$ cat src/rtl/gp_cmd_exec_fsm_if.sv
// Command-buffer read port and single-beat bus-master request channel of the gp_engine executor.
// Latency: none, this is wiring only.
// Backpressure: requests hold while mst_i_ready is low; buffer reads are not backpressured.
interface gp_cmd_exec_fsm_if #(
    parameter int CMD_WIDTH  = 32,
    parameter int ADDR_WIDTH = 32,
    parameter int DATA_WIDTH = 32
);
    logic                  cmd_rd_en;
    logic [ADDR_WIDTH-1:0] cmd_addr;
    logic                  cmd_rd_valid;
    logic [CMD_WIDTH-1:0]  cmd_out;
    logic                  mst_o_valid;
    logic                  mst_o_rd0_wr1;
    logic [ADDR_WIDTH-1:0] mst_o_addr;
    logic [DATA_WIDTH-1:0] mst_o_wr_data;
    logic                  mst_i_ready;
    logic                  mst_i_rd_valid;
    logic [DATA_WIDTH-1:0] mst_i_rd_data;

    // Executor side: issues buffer reads and bus requests.
    modport master (
        output cmd_rd_en, cmd_addr, mst_o_valid, mst_o_rd0_wr1, mst_o_addr, mst_o_wr_data,
        input  cmd_rd_valid, cmd_out, mst_i_ready, mst_i_rd_valid, mst_i_rd_data
    );

    // Buffer / bus side: answers reads and accepts requests.
    modport slave (
        input  cmd_rd_en, cmd_addr, mst_o_valid, mst_o_rd0_wr1, mst_o_addr, mst_o_wr_data,
        output cmd_rd_valid, cmd_out, mst_i_ready, mst_i_rd_valid, mst_i_rd_data
    );
endinterface

$ cat src/rtl/gp_cmd_exec_fsm.sv
// Fetches 3-word commands from the command buffer and runs them as single-beat bus transactions.
// Latency: 7 cycles to fetch a command, then 1 decode cycle plus bus wait; done/error one cycle after the last command.
// Backpressure: requests stay valid and stable until mst_i_ready; POLL retry bounded only with GPE_POLL_TIMEOUT_EN.
module gp_cmd_exec_fsm #(
    parameter int CMD_WIDTH  = 32,
    parameter int CMD_DEPTH  = 256,
    parameter int ADDR_WIDTH = 32,
    parameter int DATA_WIDTH = 32,
    parameter int TMO_WIDTH  = 16
) (
    input  logic       clk,
    input  logic       rst_n,
    input  logic       start,
    input  logic [7:0] start_ptr,
    input  logic       abort,
    output logic       busy,
    output logic       done,
    output logic       error,
    output logic [1:0] err_code,
    gp_cmd_exec_fsm_if.master bus
);
    // One spare bit so the pointer can express "one past the last word" for the overflow check.
    localparam int PTR_W = ($clog2(CMD_DEPTH) >= 8) ? $clog2(CMD_DEPTH) + 1 : 9;
    localparam logic [PTR_W-1:0] PTR_END = PTR_W'(CMD_DEPTH);

    localparam logic [1:0] OP_NOP   = 2'b00;
    localparam logic [1:0] OP_WRITE = 2'b01;
    localparam logic [1:0] OP_READ  = 2'b10;
    localparam logic [1:0] OP_POLL  = 2'b11;

    typedef enum logic [2:0] {
        S_IDLE, S_FETCH, S_FETCH_WAIT, S_DECODE, S_EXEC, S_WAIT_RD, S_DONE, S_ERR
    } state_t;

    state_t                state;
    logic [PTR_W-1:0]      ptr;
    logic [1:0]            widx;
    logic [CMD_WIDTH-1:0]  w0;
    logic                  abort_q;
    logic [1:0]            err_pend;
    logic                  rd_en_q;
    logic [ADDR_WIDTH-1:0] rd_addr_q;
    logic                  mst_vld_q;
    logic                  mst_wr_q;
    // W1 and W2 are latched straight into the request registers; W2 doubles as the poll compare value.
    logic [ADDR_WIDTH-1:0] mst_addr_q;
    logic [DATA_WIDTH-1:0] mst_dat_q;

`ifdef GPE_POLL_TIMEOUT_EN
    localparam logic [TMO_WIDTH-1:0] TMO_LAST = {{(TMO_WIDTH-1){1'b1}}, 1'b0};
    logic [TMO_WIDTH-1:0] tmo_cnt;
`else
    // Narrower timeout counters are not supported; the width is only used when the timeout is built in.
    if (TMO_WIDTH < 2) begin : g_tmo_width_unsupported
    end
`endif

    logic [PTR_W-1:0]      ptr_inc;
    logic [1:0]            op;
    logic                  last;
    logic                  abort_any;
    logic [DATA_WIDTH-1:0] poll_mask;
    logic                  poll_hit;

    assign ptr_inc   = ptr + 1'b1;
    assign op        = w0[1:0];
    assign last      = w0[2];
    assign abort_any = abort_q | abort;
    assign poll_mask = DATA_WIDTH'({w0[31:16], 16'hFFFF});
    assign poll_hit  = ((bus.mst_i_rd_data ^ mst_dat_q) & poll_mask) == '0;

    assign bus.cmd_rd_en     = rd_en_q;
    assign bus.cmd_addr      = rd_addr_q;
    assign bus.mst_o_valid   = mst_vld_q;
    assign bus.mst_o_rd0_wr1 = mst_wr_q;
    assign bus.mst_o_addr    = mst_addr_q;
    assign bus.mst_o_wr_data = mst_dat_q;

    // A finished command either ends the run (last word or pending abort) or fetches the next one.
    function automatic state_t after_cmd(input logic lst, input logic ab);
        return (lst || ab) ? S_DONE : S_FETCH;
    endfunction

    // Command fetch / execute state machine with registered outputs.
    always_ff @(posedge clk or negedge rst_n) begin
        if (!rst_n) begin
            state      <= S_IDLE;
            ptr        <= '0;
            widx       <= '0;
            w0         <= '0;
            abort_q    <= 1'b0;
            err_pend   <= 2'b00;
            rd_en_q    <= 1'b0;
            rd_addr_q  <= '0;
            mst_vld_q  <= 1'b0;
            mst_wr_q   <= 1'b0;
            mst_addr_q <= '0;
            mst_dat_q  <= '0;
            busy       <= 1'b0;
            done       <= 1'b0;
            error      <= 1'b0;
            err_code   <= 2'b00;
`ifdef GPE_POLL_TIMEOUT_EN
            tmo_cnt    <= '0;
`endif
        end else begin
            done  <= 1'b0;
            error <= 1'b0;
            if (abort && state != S_IDLE)
                abort_q <= 1'b1;
            case (state)
                S_IDLE: begin
                    // An abort arriving together with start is dropped here.
                    abort_q <= 1'b0;
                    if (start) begin
                        ptr      <= PTR_W'(start_ptr);
                        widx     <= '0;
                        busy     <= 1'b1;
                        err_code <= 2'b00;
                        state    <= S_FETCH;
                    end
                end
                S_FETCH: begin
                    if (ptr >= PTR_END) begin
                        err_pend <= 2'b10;
                        state    <= S_ERR;
                    end else begin
                        rd_en_q   <= 1'b1;
                        rd_addr_q <= ADDR_WIDTH'(ptr);
                        state     <= S_FETCH_WAIT;
                    end
                end
                S_FETCH_WAIT: begin
                    rd_en_q <= 1'b0;
                    // Data can only belong to our request once the request cycle is over.
                    if (!rd_en_q && bus.cmd_rd_valid) begin
                        ptr <= ptr_inc;
                        case (widx)
                            2'd0:    w0         <= bus.cmd_out;
                            2'd1:    mst_addr_q <= ADDR_WIDTH'(bus.cmd_out);
                            default: mst_dat_q  <= DATA_WIDTH'(bus.cmd_out);
                        endcase
                        if (widx == 2'd2) begin
                            widx  <= '0;
                            state <= S_DECODE;
                        end else if (ptr_inc >= PTR_END) begin
                            err_pend <= 2'b10;
                            state    <= S_ERR;
                        end else begin
                            widx      <= widx + 1'b1;
                            rd_en_q   <= 1'b1;
                            rd_addr_q <= ADDR_WIDTH'(ptr_inc);
                        end
                    end
                end
                S_DECODE: begin
                    if (w0[15:3] != '0) begin
                        err_pend <= 2'b01;
                        state    <= S_ERR;
                    end else if (op == OP_NOP) begin
                        state <= after_cmd(last, abort_any);
                    end else begin
                        mst_vld_q <= 1'b1;
                        mst_wr_q  <= (op == OP_WRITE);
                        state     <= S_EXEC;
`ifdef GPE_POLL_TIMEOUT_EN
                        tmo_cnt   <= '0;
`endif
                    end
                end
                S_EXEC: begin
                    // Abort is not looked at here: a raised request is always carried to its handshake.
                    if (bus.mst_i_ready) begin
                        mst_vld_q <= 1'b0;
                        state     <= (op == OP_WRITE) ? after_cmd(last, abort_any) : S_WAIT_RD;
                    end
                end
                S_WAIT_RD: begin
                    if (op == OP_POLL && abort_any) begin
                        state <= S_DONE;
                    end else if (bus.mst_i_rd_valid) begin
                        if (op == OP_READ || poll_hit) begin
                            state <= after_cmd(last, abort_any);
                        end else begin
`ifdef GPE_POLL_TIMEOUT_EN
                            tmo_cnt <= tmo_cnt + 1'b1;
                            if (tmo_cnt == TMO_LAST) begin
                                err_pend <= 2'b11;
                                state    <= S_ERR;
                            end else begin
                                mst_vld_q <= 1'b1;
                                state     <= S_EXEC;
                            end
`else
                            mst_vld_q <= 1'b1;
                            state     <= S_EXEC;
`endif
                        end
                    end
                end
                S_DONE: begin
                    done  <= 1'b1;
                    busy  <= 1'b0;
                    state <= S_IDLE;
                end
                S_ERR: begin
                    error    <= 1'b1;
                    busy     <= 1'b0;
                    err_code <= err_pend;
                    state    <= S_IDLE;
                end
                default: state <= S_IDLE;
            endcase
        end
    end
endmodule

$ cat src/flat_wrapper.sv
// flat-port wrapper written by rule: the top's interface ports become plain ports
module gp_cmd_exec_fsm_flat 
#(
    parameter int CMD_WIDTH  = 32,
    parameter int CMD_DEPTH  = 256,
    parameter int ADDR_WIDTH = 32,
    parameter int DATA_WIDTH = 32,
    parameter int TMO_WIDTH  = 16
)
  (clk, rst_n, start, start_ptr, abort, busy, done, error, err_code, bus_cmd_rd_en, bus_cmd_addr, bus_mst_o_valid, bus_mst_o_rd0_wr1, bus_mst_o_addr, bus_mst_o_wr_data, bus_cmd_rd_valid, bus_cmd_out, bus_mst_i_ready, bus_mst_i_rd_valid, bus_mst_i_rd_data);
  gp_cmd_exec_fsm_if #(.CMD_WIDTH(CMD_WIDTH), .ADDR_WIDTH(ADDR_WIDTH), .DATA_WIDTH(DATA_WIDTH)) bus_i ();
  input  logic clk;
  input  logic rst_n;
  input  logic start;
  input  logic [7:0] start_ptr;
  input  logic abort;
  output logic busy;
  output logic done;
  output logic error;
  output logic [1:0] err_code;
  output wire logic [$bits(bus_i.cmd_rd_en)-1:0] bus_cmd_rd_en;
  output wire logic [$bits(bus_i.cmd_addr)-1:0] bus_cmd_addr;
  output wire logic [$bits(bus_i.mst_o_valid)-1:0] bus_mst_o_valid;
  output wire logic [$bits(bus_i.mst_o_rd0_wr1)-1:0] bus_mst_o_rd0_wr1;
  output wire logic [$bits(bus_i.mst_o_addr)-1:0] bus_mst_o_addr;
  output wire logic [$bits(bus_i.mst_o_wr_data)-1:0] bus_mst_o_wr_data;
  input wire logic [$bits(bus_i.cmd_rd_valid)-1:0] bus_cmd_rd_valid;
  input wire logic [$bits(bus_i.cmd_out)-1:0] bus_cmd_out;
  input wire logic [$bits(bus_i.mst_i_ready)-1:0] bus_mst_i_ready;
  input wire logic [$bits(bus_i.mst_i_rd_valid)-1:0] bus_mst_i_rd_valid;
  input wire logic [$bits(bus_i.mst_i_rd_data)-1:0] bus_mst_i_rd_data;
  assign bus_cmd_rd_en = bus_i.cmd_rd_en;
  assign bus_cmd_addr = bus_i.cmd_addr;
  assign bus_mst_o_valid = bus_i.mst_o_valid;
  assign bus_mst_o_rd0_wr1 = bus_i.mst_o_rd0_wr1;
  assign bus_mst_o_addr = bus_i.mst_o_addr;
  assign bus_mst_o_wr_data = bus_i.mst_o_wr_data;
  assign bus_i.cmd_rd_valid = bus_cmd_rd_valid;
  assign bus_i.cmd_out = bus_cmd_out;
  assign bus_i.mst_i_ready = bus_mst_i_ready;
  assign bus_i.mst_i_rd_valid = bus_mst_i_rd_valid;
  assign bus_i.mst_i_rd_data = bus_mst_i_rd_data;
  gp_cmd_exec_fsm #(.CMD_WIDTH(CMD_WIDTH), .CMD_DEPTH(CMD_DEPTH), .ADDR_WIDTH(ADDR_WIDTH), .DATA_WIDTH(DATA_WIDTH), .TMO_WIDTH(TMO_WIDTH)) u_core (.clk(clk), .rst_n(rst_n), .start(start), .start_ptr(start_ptr), .abort(abort), .busy(busy), .done(done), .error(error), .err_code(err_code), .bus(bus_i));
endmodule
$ cat config.mk
export PLATFORM = asap7
export DESIGN_NAME = gp_cmd_exec_fsm_flat
export DESIGN_NICKNAME = d
export VERILOG_FILES = /design/src/rtl/gp_cmd_exec_fsm_if.sv /design/src/rtl/gp_cmd_exec_fsm.sv /design/src/flat_wrapper.sv
export SDC_FILE = /design/constraint.sdc
export NUM_CORES = 1
export LEC_CHECK = 0
export BUFFER_PORTS_ARGS = -buffer_cell BUFx4_ASAP7_75t_R
export CAP_MARGIN = 20
export CORE_MARGIN = 0.75
export CORE_UTILIZATION = 30
export CORNER = TC
export CTS_CLUSTER_DIAMETER = 25
export CTS_CLUSTER_SIZE = 20
export DETAILED_ROUTE_END_ITERATION = 8
export PLACE_DENSITY = 0.48
export SYNTH_ARGS = -nofsm -noshare
export SYNTH_HDL_FRONTEND = slang
export SYNTH_SLANG_ARGS = --single-unit
$ cat constraint.sdc
# times in ps, capacitances in fF
create_clock -name clk -period 410 [get_ports clk]
set_input_delay 82 -clock clk [delete_from_list [all_inputs] [get_ports clk]]
set_output_delay 82 -clock clk [all_outputs]
set_load 3 [all_outputs]
Word-level counts from Yosys, hierarchy flattened
Cells that the tools add are included.

Add/sub/neg operators: 2. $mul: 0. Div/mod/pow operators: 0. $lt $le $gt $ge: 2. Equal/unequal tests: 29. Shift-type cells: 0. Mux-type cells: 52. Bitwise operators: 6. Reductions and logical operators: 34.

Operators with widths (number): 32-bit 2-to-1 mux (4); 32-bit case mux with 2 select lines (1); 3-bit 2-to-1 mux (13); 32-bit bitwise AND (1); 32-bit zero test (1); 32-bit XOR (1); 3-bit case mux with 7 select lines (1); 2-bit != test (second input constant) (10); 9-bit greater-or-equal comparator (second input constant) (2); 2-bit 2-to-1 mux (9); 9-bit 2-to-1 mux (2); 9-bit case mux with 2 select lines (1); 1-bit 2-to-1 mux (15); 3-bit AND reduction (5); 13-bit nonzero test (1); 3-bit == test (second input constant) (4); 5-bit AND reduction (2); 2-bit nonzero test (5); 9-bit by 1-bit adder with 9-bit output (second input constant) (1); 3-bit nonzero test (3); 2-bit by 1-bit != test with 1-bit output (second input constant) (4); 2-bit case mux with 2 select lines (2); 7-bit AND reduction (1); 2-bit == test (second input constant) (3); 20 further kinds (33).

Bits in registers: 153. Bits in latches: 0. Bits in writable memories: 0. Memory bits (read-only): 0. Input port bits: 79. Output and inout bits: 104. Logic and storage cells: 141. Memories kept: 0.

Longest topological paths before layout
Gate-level depths: netlist (run 1).

Depth in word-level cells: 8. Depth in mapped cells: 9.

Least setup slack after synthesis (run 1)
Ideal clock, no wire load.

Path kind: register to register. From: reg u_core.ptr[0]. To: reg u_core.rd_addr_q[3], in the netlist u_core.bus.cmd_addr[3]. Arrival time: 323.5 ps. Data required time: 401.6 ps. Slack: 78.1 ps. Stages on the path, launching flop included: 8. Buffers on the path: 0. Clock period less this slack: 331.9 ps. Cell sequence: DFFASRHQNx1 -> OR3x1 -> OR4x1 -> XNOR2x1 -> AO21x1 -> AND2x4 -> OA211x2 -> AO21x2.

Cells in the longest elaborated chain, start to end: 5. Elaborated cells on any way between the ends: 10.

Ends and longest elaborated chain: start: declaration (line gp_cmd_exec_fsm.sv:36) `logic [PTR_W-1:0] ptr;`; start signal: assignment (line gp_cmd_exec_fsm.sv:116) `ptr <= PTR_W'(start_ptr);`; start signal: assignment (line gp_cmd_exec_fsm.sv:137) `ptr <= ptr_inc;`; parallel branches: the longest is 5 deep, another holds 9-bit by 1-bit adder with 9-bit output; end signal: assignment (line gp_cmd_exec_fsm.sv:129) `rd_addr_q <= ADDR_WIDTH'(ptr);`; end signal: assignment (line gp_cmd_exec_fsm.sv:152) `rd_addr_q <= ADDR_WIDTH'(ptr_inc);`; end: declaration (line gp_cmd_exec_fsm.sv:42) `logic [ADDR_WIDTH-1:0] rd_addr_q;`.

Parallel ways; which one is timed is not known. The select of a mux whose other input is x is not followed. A chain may end at the register's enable or synchronous reset.

Worst setup path after layout (run 1)
From: reg u_core.state[2]. To: reg u_core.mst_dat_q[13], in the netlist u_core.bus.mst_o_wr_data[13].

Cells in the longest elaborated chain, start to end: 2.

Ends and longest elaborated chain: start: declaration (line gp_cmd_exec_fsm.sv:35) `state_t state;`; start signal: assignment (line gp_cmd_exec_fsm.sv:161) `state <= after_cmd(last, abort_any);`; start signal: assignment (line gp_cmd_exec_fsm.sv:175) `state <= (op == OP_WRITE) ? after_cmd(last, abort_any) : S_WAIT_RD;`; start signal: assignment (line gp_cmd_exec_fsm.sv:183) `state <= after_cmd(last, abort_any);`; 3-bit by 2-bit == test with 1-bit output (line gp_cmd_exec_fsm.sv:111) `case (state)`; 3-bit AND reduction (no source line); end signal: assignment (line gp_cmd_exec_fsm.sv:141) `default: mst_dat_q <= DATA_WIDTH'(bus.cmd_out);`; end: declaration (line gp_cmd_exec_fsm.sv:47) `logic [DATA_WIDTH-1:0] mst_dat_q;`.

Every way passes these cells.

==> results of run 1 <==
[final cells by class]
class                   count  area, sq um  share of cell area
repair buffers            171         17.7               0.138
flip-flops and latches    130         49.3               0.383
tie cells                 153         6.69              0.0520
clock inverters             9         1.08             0.00838
inverters                 112         4.91              0.0382
well taps                 134         3.91              0.0303
multi-input cells         409         41.1               0.319
clock buffers              22         4.10              0.0318
[cells in the mapped netlist, drive strengths merged]
cell / count
AND2: 6
BUF: 57
OA211: 8
XNOR2: 21
OA31: 1
OA22: 1
OR4: 10
OAI22: 8
NAND2: 12
DFFASRHQN: 130
XOR2: 15
INV: 112
AND3: 18
AOI21: 5
OA21: 8
NOR3: 1
AO221: 3
TIELO: 1
AOI22: 4
OR3: 17
OR2: 8
AO21: 127
OAI21: 6
AO32: 8
TIEHI: 1
NOR2: 106
AO22: 3
OR5: 1
AND5: 2
AND4: 10
[sequential cells by signal, summed over array words and instances (netlist names), 2 cells and up]
register                  flops
u_core.bus.mst_o_addr        32
u_core.bus.mst_o_wr_data     32
u_core.w0                    32
u_core.bus.cmd_addr           9
u_core.ptr                    9
u_core.state                  3
u_core.err_code               2
u_core.err_pend               2
u_core.widx                   2
[cell usage in the layout, fill, tap and decap left out, drive strengths merged]
cell type	Yosys	routed
AND2	6	6
AND3	18	18
AND4	10	10
AND5	2	2
AO21	127	127
AO22	3	3
AO221	3	3
AO32	8	8
AOI21	5	5
AOI22	4	4
BUF	57	193
CKINVDC	0	1
DFFASRHQN	130	130
INV	112	120
NAND2	12	12
NOR2	106	106
NOR3	1	1
OA21	8	8
OA211	8	8
OA22	1	1
OA31	1	1
OAI21	6	6
OAI22	8	8
OR2	8	8
OR3	17	17
OR4	10	10
OR5	1	1
TIEHI	1	130
TIELO	1	23
XNOR2	21	21
XOR2	15	15
[worst paths after layout]
check,start,endpoint,slack [ps]
setup / recovery,u_core.state[2]$_DFFE_PN0P_,u_core.bus.mst_o_wr_data[13]$_DFFE_PN0P_,27
hold / removal,rst_n,u_core.bus.mst_o_addr[2]$_DFFE_PN0P_,15
setup reg to reg,u_core.state[2]$_DFFE_PN0P_,u_core.bus.mst_o_wr_data[13]$_DFFE_PN0P_,27
hold reg to reg,u_core.bus.cmd_addr[1]$_DFFE_PN0P_,u_core.bus.cmd_addr[1]$_DFFE_PN0P_,58
max in group asynchronous,rst_n,u_core.bus.mst_o_addr[20]$_DFFE_PN0P_,277
min in group clk,bus_cmd_out[28],u_core.w0[28]$_DFFE_PN0P_,26
[per-layer routing]
layer  vias up  GRT usage  part of all wire
M6           0          0                 0
M4         124     0.0317             0.085
M3         336      0.125              0.43
M7           -          0                 0
M5           0     0.0256             0.048
M2        3991      0.174              0.43
M1        2697          -                 -
[through the flow]
step | setup WS, ps | total power (W)
2_1_floorplan | 78.1 | 0.00123
3_3_place_gp | 61.0 | 0.00142
3_5_place_dp | 59.7 | 0.00142
4_1_cts | 57.8 | 0.00180
5_1_grt | 24.1 | 0.00185
6_report | 27.1 | 0.00179
[cell families (layout without fill, tap and decap cells)]
kind of cell	after synthesis	count (layout)
AND/OR/NAND/NOR	191	191
AO/OA/AOI/OAI	182	182
buffers and inverters	169	314
flip-flops	130	130
XOR/XNOR	36	36
other	2	153
[power by group through the flow]
stage               Clock, W  Sequential (W)  Combinational (W)
floorplan                  0        0.000644           0.000587
global placement           0        0.000671           0.000746
detailed placement         0        0.000668           0.000749
CTS                 0.000388        0.000661           0.000749
global route        0.000401        0.000670           0.000783
finish              0.000381        0.000660           0.000744
==> results.txt, run 1 <==
The M4 wire length is just under 200 um. Before antenna repair, the detailed router went through 4 iterations. The design area came out at 129 sq um.

The cell internal power dissipation came out at roughly 0.0011 W. The sequential share of power is 0.370. The fraction of final layout cells with drive strength greater than 1 is 0.270. The number of H-tree levels is 4. The number of primary I/O pins is roughly 180. The yosys synthesis warning count is 1.

In this run the worst path has a maximum fanout of 63. The maximum number of pins on one net before global-route repair is between 60 and 70. The endpoint required time on the critical path is 486 ps.

Of all cell types, the one taking the most synthesized area is DFFASRHQNx1. The final cycle utilization of the critical path came out at 0.934. The share of total power dissipated in the clock network is 0.213. The synthesized netlist contains 35 unique library cells. The clock-pin transition on the worst setup and hold timing paths is between 15 and 20 ps. The min-delay analysis places its worst path in the category in2async. The fill cell total of the finished layout came out at roughly 1700.

The floorplan die area is between 300 and 400 sq um. The overall track demand over capacity in global routing came out at 0.0718. The number of setup violations in the final report is 0.

For this design the total switching power over the nets is between 0.0006 and 0.0007 W. IR analysis of the VDD net gives a maximum drop of between 2 and 3 mV. The critical path depth came out at 6.

The total negative slack is 0 ps. The post-detailed-route DRC marker count came out at 0. The wire length of the first global-routing pass came out at between 3000 and 4000 um. The switching part of the total power came out at 0.357.

The maximum clock insertion buffer count came out at 2. The cell count after synthesis came out at 710. Measured against its own limit, the worst slew margin works out to 0.322. The final count of hold timing violations came out at 0. The placeable core area came out at 329 sq um. The count of input and output buffers is ~160.

Of the total synthesized cell area, the portion taken by AND, OR, NAND and NOR gates is 0.173. The number of vias per cell came out at around 6.3. The delay of the slowest critical-path stage came out at approximately 84 ps. The worst-skew pair later-pin latency is ~86 ps.

The number of antenna diodes came out at 0. By area the synthesized netlist is led by DFFASRHQNx1 49%, AO21x1 11%, NOR2x1 9.3%, INVx1 4.9%, BUFx2 3.3%. For this design the ratio of total power to cell area is 13900 nW/um^2.

The worst clock skew on the final layout is between 5 and 6 ps. The worst path arrival time is between 400 and 500 ps. The number of cell rows is 67. The number of global-route vias before repair came to 6626. The depth of the worst register-to-register path came out at 6. The largest family of logic cells by synthesized area is compound AO/OA/AOI/OAI gates.

The number of nets in the finished design is 1073. The wire length after detailed routing is 2260 um. The slew of the pin with the lowest slew margin came out at about 220 ps.

Of the total synthesized cell area, the portion taken by full adders, half adders and majority gates is 0. Of the total power, combinational logic draws 0.417. The clock tree from TritonCTS is built. The global placer's final weighted congestion is around 0.54.

The initial core utilization came out at 0.303. The total placed cells including tap cells is between 1000 and 1500. The share of the Yosys chip area taken by registers is 0.494. The detail route stage leaves a number of antenna-violating nets equal to 0.

The final core utilization is 0.391. The number of standard cells in the final layout excluding fillers is ~1100. The routed wirelength normalized by instance count is ~2.0 um. Setup repair after global routing left no endpoint under its margin. The number of buffer and inverter stages on the critical path is 2. In the final routing, the length of wire on M2 measures between 900 and 1000 um. The critical path goes through BUFx3 -> AND3x1 -> AND4x1 -> BUFx6f -> NOR2x1 -> AO21x1. The signed area change from the synthesized netlist to the final layout is 29.2%. The synthesized-area fraction occupied by ao, oa, aoi and oai cells is 0.181.

The kind of cell with the highest combined delay along the critical path is simple AND/OR/NAND/NOR gates. The worst setup path is launched from a register. The peak clock frequency supported by timing is between 2000 and 3000 MHz.

The leakage power of the design came out at about 100 nW. The mean instance size in the synthesized netlist came out at between 0.1 and 0.15 sq um. The synthesized design contains 130 register bits. The HPWL after detailed placement came out at around 1700 um.

The xor and xnor fraction of the mapped netlist area came out at 0.0581. The flow ran to the end, and the final reports show no timing, DRC or antenna violations. The portion of synthesized cell area occupied by the leading cell type came out at 0.494. The clock sink count came out at 130. The worst hold slack after final layout is about 15 ps. The M3 wire length came out at just under 1000 um. The synthesized netlist occupies a cell area of between 90 and 100 sq um. Clock tree synthesis selected as its root buffer the cell BUFx4. The final critical-path required period is between 300 and 400 ps.

In this run, the number of DRC markers left after iteration 0 of detailed routing was approximately 140. The post-detailed-placement cell area is around 120 sq um. The chip height came out at 19.7 um. Max-cap violations in this run came to 0. Measured along the x axis, the die boundary spans about 20 um. Among all stages on the critical path, the largest delay is contributed by DFFASRHQNx1. The total CTS buffers came out at 17. The remaining global-route overflow is 0. The cts-stage hold buffer count is 0.

After clock tree synthesis, the setup repair step added 0 buffers. The worst setup path is captured at a register. The critical path is of the reg2reg type. The max-slew violation count is 0. The number of resized instances in the post-cts repair step came out at 0.

Summing over every cut layer, the via total after detailed routing is ~7100.
Power figures use the tool's default switching activity.
==> run 2, diff against run 1 <==
Settings changed: CELL_PAD_IN_SITES_DETAIL_PLACEMENT set to 0, CELL_PAD_IN_SITES_GLOBAL_PLACEMENT set to 1, PLACE_DENSITY 0.48 to 0.58.
==> results.txt, run 2 (synthesis results as in run 1) <==
The flow ran to the end, and the final reports show no timing, DRC or antenna violations. The number of resized instances in the post-cts repair step is 0 (unchanged). The worst path arrival time is 432 ps (-27 ps). The count of input and output buffers came out at 159 (unchanged). The register cell area after layout came out at 49.3 sq um (unchanged).

The worst-skew pair later-pin latency came to 85 ps (about the same). The number of antenna diodes is 0 (unchanged). The kind of start point of the critical path is a register. The worst register-to-register path begins at u_core.state[1]$_DFFE_PN0P_. The number of vias per cell came out at 6.19 (-1.3%). The area growth from synthesis to layout is 28.7%. The global placer's final weighted congestion was 0.539 (-0.52%). The total CTS buffers came out at 17 (unchanged). The detailed-router iteration count before antenna repair came out at 4 (unchanged). The number of global-route vias before repair is 6669 (+0.65%). The initial core utilization came out at 0.303 (unchanged). The biggest fanout along the worst timing path is 64 (+1.6%). The peak clock frequency supported by timing is 2810 MHz (+7.5%). The fraction of final layout cells with drive strength greater than 1 came out at 0.272 (+0.00145). CTS placed an instance of BUFx4 at the clock tree root. The HPWL after detailed placement came out at 1700 um (+2.6%).

The path type of the worst min-delay path is in2async. The critical path is of the reg2reg type. The register-to-register path setup slack is 54 ps (+27 ps).

The leakage power of the design is 101 nW (-0.81%). TritonCTS built the clock tree. The top cell types in the final layout, fill and taps aside, are 160 x BUFx4, 130 x DFFASRHQNx1, 130 x TIEHIx1.

The number of setup violations in the final report came out at 0 (unchanged). The die boundary width was 19.7 um (unchanged). The endpoint identified for the worst register-to-register timing path is u_core.w0[7]$_DFFE_PN0P_. The area used by multi-input combinational logic is 41.1 sq um (unchanged). The endpoint required time on the critical path came to 486 ps (about the same). The wire length after detailed routing came out at 2300 um (+1.7%). The final core utilization came out at 0.390 (-0.00159). Setup repair after global routing left no endpoint under its margin. The final count of hold timing violations is 0 (unchanged). The remaining global-route overflow came out at 0 (unchanged). The floorplan die area is 389 sq um (unchanged).

The overall track demand over capacity in global routing is 0.0736 (+0.00176). The maximum clock insertion buffer count is 2 (unchanged). The final cycle utilization of the critical path is 0.869 (-0.0648). The number of primary I/O pins is 183 (unchanged).

The total of max-cap violations was 0 (unchanged). The fill cell total of the finished layout is 1737 (+1.8%). The worst clock skew on the final layout is 6.20 ps (+0.442 ps). The number of post-CTS setup repair buffers is 0 (unchanged). The maximum number of pins on one net before global-route repair came out at 65 (unchanged). The total power per unit cell area is 13800 nW/um^2 (-0.37%). The wire length of the first global-routing pass is 3570 um (+2.0%). The via total after detailed routing was 7068 (-1.1%). The cts-stage hold buffer count came out at 0 (unchanged). The final critical-path required period came out at 356 ps (-26.6 ps). The maximum resistive drop on vdd was 2.85 mV (-4.9%).

The slew of the pin with the lowest slew margin came out at 183 ps (-33.5 ps). The library cell used most frequently in the layout, excluding fill and tap cells, is BUFx4. The clock-pin transition on the worst setup and hold timing paths is 15 ps (-2 ps). The number of H-tree levels is 4 (unchanged).

The number of nets in the finished design came to 1074 (+0.093%). The depth of the worst register-to-register path is 6 (unchanged). The clock sink count came out at 130 (unchanged).

The count of antenna-violating nets left after detailed routing came out at 0 (unchanged). The routed wirelength normalized by instance count is 2.01 um (+1.5%). The max-slew violation count is 0 (unchanged). The post-detailed-route DRC marker count came out at 0 (unchanged). The number of cell rows is 67 (unchanged). The total negative slack is 0 ps (unchanged).

The worst setup path is captured at a register. The placeable core area came to 329 sq um (unchanged). The chip height is 19.7 um (unchanged). The tightest slew margin relative to the limit came out at 0.427 (+0.105). The iteration-0 DRC count of the detailed router is 151 (+4.9%).
==> run 2: cell count changes in the layout (fill, tap and decap cells not counted) <==
cell / change
BUFx10: -4
INVx4: +4
BUFx3: +3
INVx3: +3
INVx5: -2
BUFx2: -1
BUFx8: +1
CKINVDCx5p33: -1
INVx6: -1
==> run 2: worst max path at each step <==
stage	from	to	slack, ps	depth (start not counted)
final	u_core.state[1]$_DFFE_PN0P_	u_core.w0[7]$_DFFE_PN0P_	54	6
after global routing	u_core.state[1]$_DFFE_PN0P_	u_core.bus.mst_o_wr_data[5]$_DFFE_PN0P_	38	6
after CTS	u_core.state[0]$_DFFE_PN0P_	u_core.bus.cmd_addr[3]$_DFFE_PN0P_	57	7
after detailed placement	bus_mst_i_rd_data[6]	u_core.state[1]$_DFFE_PN0P_	61	8
after global placement	u_core.ptr[1]$_DFFE_PN0P_	u_core.bus.cmd_addr[2]$_DFFE_PN0P_	60	7
after floorplan	u_core.ptr[0]$_DFFE_PN0P_	u_core.bus.cmd_addr[3]$_DFFE_PN0P_	78	7
==> run 2: layout make-up <==
| class | instances | share of cell area |
|---|---|---|
| multi-input combinational | 409 | 0.320 |
| tie | 153 | 0.0522 |
| clock inverter | 12 | 0.00784 |
| tap | 134 | 0.0305 |
| timing repair buffer | 172 | 0.137 |
| sequential | 130 | 0.384 |
| inverter | 112 | 0.0383 |
| clock buffer | 20 | 0.0296 |
==> run 2: through the flow <==
stage	power (W)	setup WS (ps)	area (sq um)	hold WS [ps]	cells
after floorplan	0.00123	78.1	106	56.0	861
after global placement	0.00142	60.3	123	58.9	1110
after detailed placement	0.00142	60.5	123	58.9	1110
after CTS	0.00179	57.0	128	13.5	1142
after global routing	0.00184	38.3	128	12.3	1142
final	0.00177	53.7	128	11.1	1142
==> run 2: power breakdown <==
part | leakage [nW] | switching [W] | internal [W] | total (W)
sequential | 24.5 | 0.000116 | 0.000545 | 0.000660
clock | 6.73 | 0.000165 | 0.000202 | 0.000367
combinational | 69.6 | 0.000357 | 0.000386 | 0.000743
==> run 2: worst max-delay path: stages (launching register included) <==
cell and delay [ps]:
DFFASRHQNx1 61, INVx1 37, AND3x1 60, AND5x1 51, BUFx6f 37, NOR2x1 27
AO21x1 27
==> run 2: metal layers <==
metal | vias up | GRT usage | routed length (um)
M3 | 348 | 0.130 | 1010
M1 | 2699 | - | -
M6 | 0 | 0 | 0
M5 | 0 | 0.0238 | 100
M7 | - | 0 | 0
M4 | 113 | 0.0352 | 196
M2 | 3908 | 0.175 | 993
==> run 3, diff against run 2 <==
Clock period 410 ps to 330 ps, I/O delays scaled along.
==> results.txt, run 3 (synthesis results as in run 1) <==
The M4 wire length was 211 um (+7.7%). The worst-skew pair later-pin latency was 86 ps (about the same). The slew of the pin with the lowest slew margin is 113 ps (-70.7 ps). The total placed cells including tap cells came to 1141 (+2.8%).

The biggest fanout along the worst timing path was 9 (-86%). The overall track demand over capacity in global routing is 0.0755 (+0.00189). The count of antenna-violating nets left after detailed routing came to 0 (unchanged). The fraction of final layout cells with drive strength greater than 1 is 0.295 (+0.0227). The kind of cell adding the most delay to the critical path is simple AND/OR/NAND/NOR gates. The leakage power of the design came to 108 nW (+7.2%). The final cycle utilization of the critical path was 0.961 (+0.0919). The placeable core area came out at 329 sq um (unchanged). The peak clock frequency supported by timing came to 3150 MHz (+12%). The clock sink count is 130 (unchanged). The iteration-0 DRC count of the detailed router is 179 (+19%).

The largest individual stage delay along the critical path comes from the cell DFFASRHQNx1. The number of antenna diodes is 0 (unchanged). The max-slew violation count is 0 (unchanged). The library cell used most frequently in the layout, excluding fill and tap cells, is BUFx4. The remaining global-route overflow came out at 0 (unchanged).

The worst hold path belongs to the class in2async. The global placer's final weighted congestion came out at 0.546 (+1.4%). The worst clock skew on the final layout is 5.76 ps (-0.437 ps). The master cell of the clock root buffer is BUFx4.

The number of global-route vias before repair is 6995 (+4.9%). The number of buffer and inverter stages on the critical path came to 1 (-1). The final critical-path required period is 317 ps (-39.2 ps). Compared with the post-synthesis result, the final layout area differs by 32.3%. The worst setup path is of the reg2reg kind. The setup slack at placement is -5.03 ps (-65.6 ps).

The design area came out at 132 sq um (+2.8%). The clock-pin transition on the worst setup and hold timing paths came out at 15 ps (about the same). The delay of the slowest critical-path stage came out at 64 ps (+3 ps). The number of cell rows came to 67 (unchanged).

The wire length after detailed routing was 2370 um (+3.1%). The number of standard cells in the final layout excluding fillers is 1173 (+2.7%). The total design power is 0.00227 W (+28%). Walking the worst path, the cells encountered are OR3x1 -> OR4x1 -> XNOR2x1 -> AO21x1 -> AND2x4 -> INVx2 -> AO21x1.

The number of H-tree levels came to 4 (unchanged). The detailed-routing wirelength on M2 is 1020 um (+2.7%). The post-detailed-placement cell area came to 127 sq um (+2.8%).

The wire length of the first global-routing pass was 3660 um (+2.7%). The kind of start point of the critical path is a register. The number of nets in the finished design is 1107 (+3.1%). The chip height came out at 19.7 um (unchanged).

The routed wirelength normalized by instance count is 2.02 um (+0.36%). The detailed-router iteration count before antenna repair is 3 (-1). Setup repair after global routing left no endpoint under its margin. The maximum number of pins on one net before global-route repair came to 64 (-1.5%). The final count of hold timing violations came to 0 (unchanged). The top cell types in the final layout, fill and taps aside, are 160 x BUFx4, 130 x DFFASRHQNx1, 130 x TIEHIx1. The maximum resistive drop on vdd is 4.44 mV (+56%). The worst reg2reg path startpoint is u_core.ptr[2]$_DFFE_PN0P_. The total CTS buffers was 17 (unchanged). The number of vias per cell came to 6.19 (about the same). The initial core utilization is 0.303 (unchanged). The M3 wire length was 1030 um (+2.1%).

The number of primary I/O pins came out at 183 (unchanged). The HPWL after detailed placement is 1770 um (+3.7%). The count of input and output buffers came out at 159 (unchanged).

The total of max-cap violations came out at 0 (unchanged). The depth of the worst register-to-register path is 7 (+1). The floorplan die area is 389 sq um (unchanged). The number of setup violations in the final report came out at 0 (unchanged).

The final setup slack of the worst path came out at 12.9 ps (-40.8 ps). The tightest slew margin relative to the limit is 0.648 (+0.221). The total power per unit cell area is 17200 nW/um^2 (+25%). The maximum clock insertion buffer count came out at 2 (unchanged). The via total after detailed routing is 7263 (+2.8%).

The register-to-register path setup slack is 13 ps (-41 ps). The kind of end point of the critical path is a register. TritonCTS built the clock tree. The die boundary width was 19.7 um (unchanged). The endpoint required time on the critical path came out at 395 ps (-91 ps). The flow ran to the end, and the final reports show no timing, DRC or antenna violations. The post-detailed-route DRC marker count came out at 0 (unchanged). The endpoint identified for the worst register-to-register timing path is u_core.bus.cmd_addr[5]$_DFFE_PN0P_. The worst path arrival time is 382 ps (-50 ps). The most numerous cell type found on the critical path is AO21x1.
run 3: timing repair:
item                                    in CTS  in global routing
hold buffers                                 1                  0
hold endpoints to repair                    27                  0
setup buffers                                0                  1
resized for setup                            0                  2
endpoints found under the setup margin       0                 55
run 3: metrics by stage:
step | TNS [ps] | hold slack [ps] | util
6_report | 0 | 7.75 | 0.401
5_1_grt | 0 | 3.79 | 0.401
4_1_cts | 0 | 6.43 | 0.400
3_5_place_dp | -6.52 | 58.6 | 0.385
3_3_place_gp | -6.79 | 58.6 | 0.385
2_1_floorplan | 0 | 44.8 | -
run 3: worst max path at each step:
stage / startpoint / to / slack [ps] / depth (start not counted)
6_report: u_core.ptr[2]$_DFFE_PN0P_ / u_core.bus.cmd_addr[5]$_DFFE_PN0P_ / 13 / 7
4_1_cts: u_core.state[2]$_DFFE_PN0P_ / u_core.w0[11]$_DFFE_PN0P_ / 2 / 6
3_5_place_dp: bus_mst_i_rd_data[21] / u_core.state[1]$_DFFE_PN0P_ / -5 / 8
3_3_place_gp: bus_mst_i_rd_data[21] / u_core.state[1]$_DFFE_PN0P_ / -5 / 8
2_1_floorplan: u_core.ptr[0]$_DFFE_PN0P_ / u_core.bus.cmd_addr[3]$_DFFE_PN0P_ / 0.2 / 7
5_1_grt: u_core.ptr[2]$_DFFE_PN0P_ / u_core.bus.cmd_addr[5]$_DFFE_PN0P_ / 0.6 / 7
run 3: final cells by class:
cell class | instances | area [sq um]
clock buffers | 19 | 3.72
clock inverters | 11 | 1.01
fillers | 1754 | 197
inverters | 112 | 4.91
multi-input cells | 409 | 41.2
flip-flops and latches | 130 | 49.3
well taps | 134 | 3.91
tie cells | 153 | 6.69
repair buffers | 205 | 21.2
run 3: per-layer routing:
metal,share of wire,global-route usage,vias up
M4,0.089,0.0358,118
M7,0,0,-
M1,-,-,2763
M6,0,0,0
M5,0.046,0.0263,0
M3,0.44,0.136,376
M2,0.43,0.176,4006
run 3: power by group:
part | total, W | internal, W | switching [W]
logic | 0.00101 | 0.000530 | 0.000482
registers | 0.000799 | 0.000676 | 0.000123
clock network | 0.000457 | 0.000249 | 0.000208
total | 0.00227 | 0.00145 | 0.000813
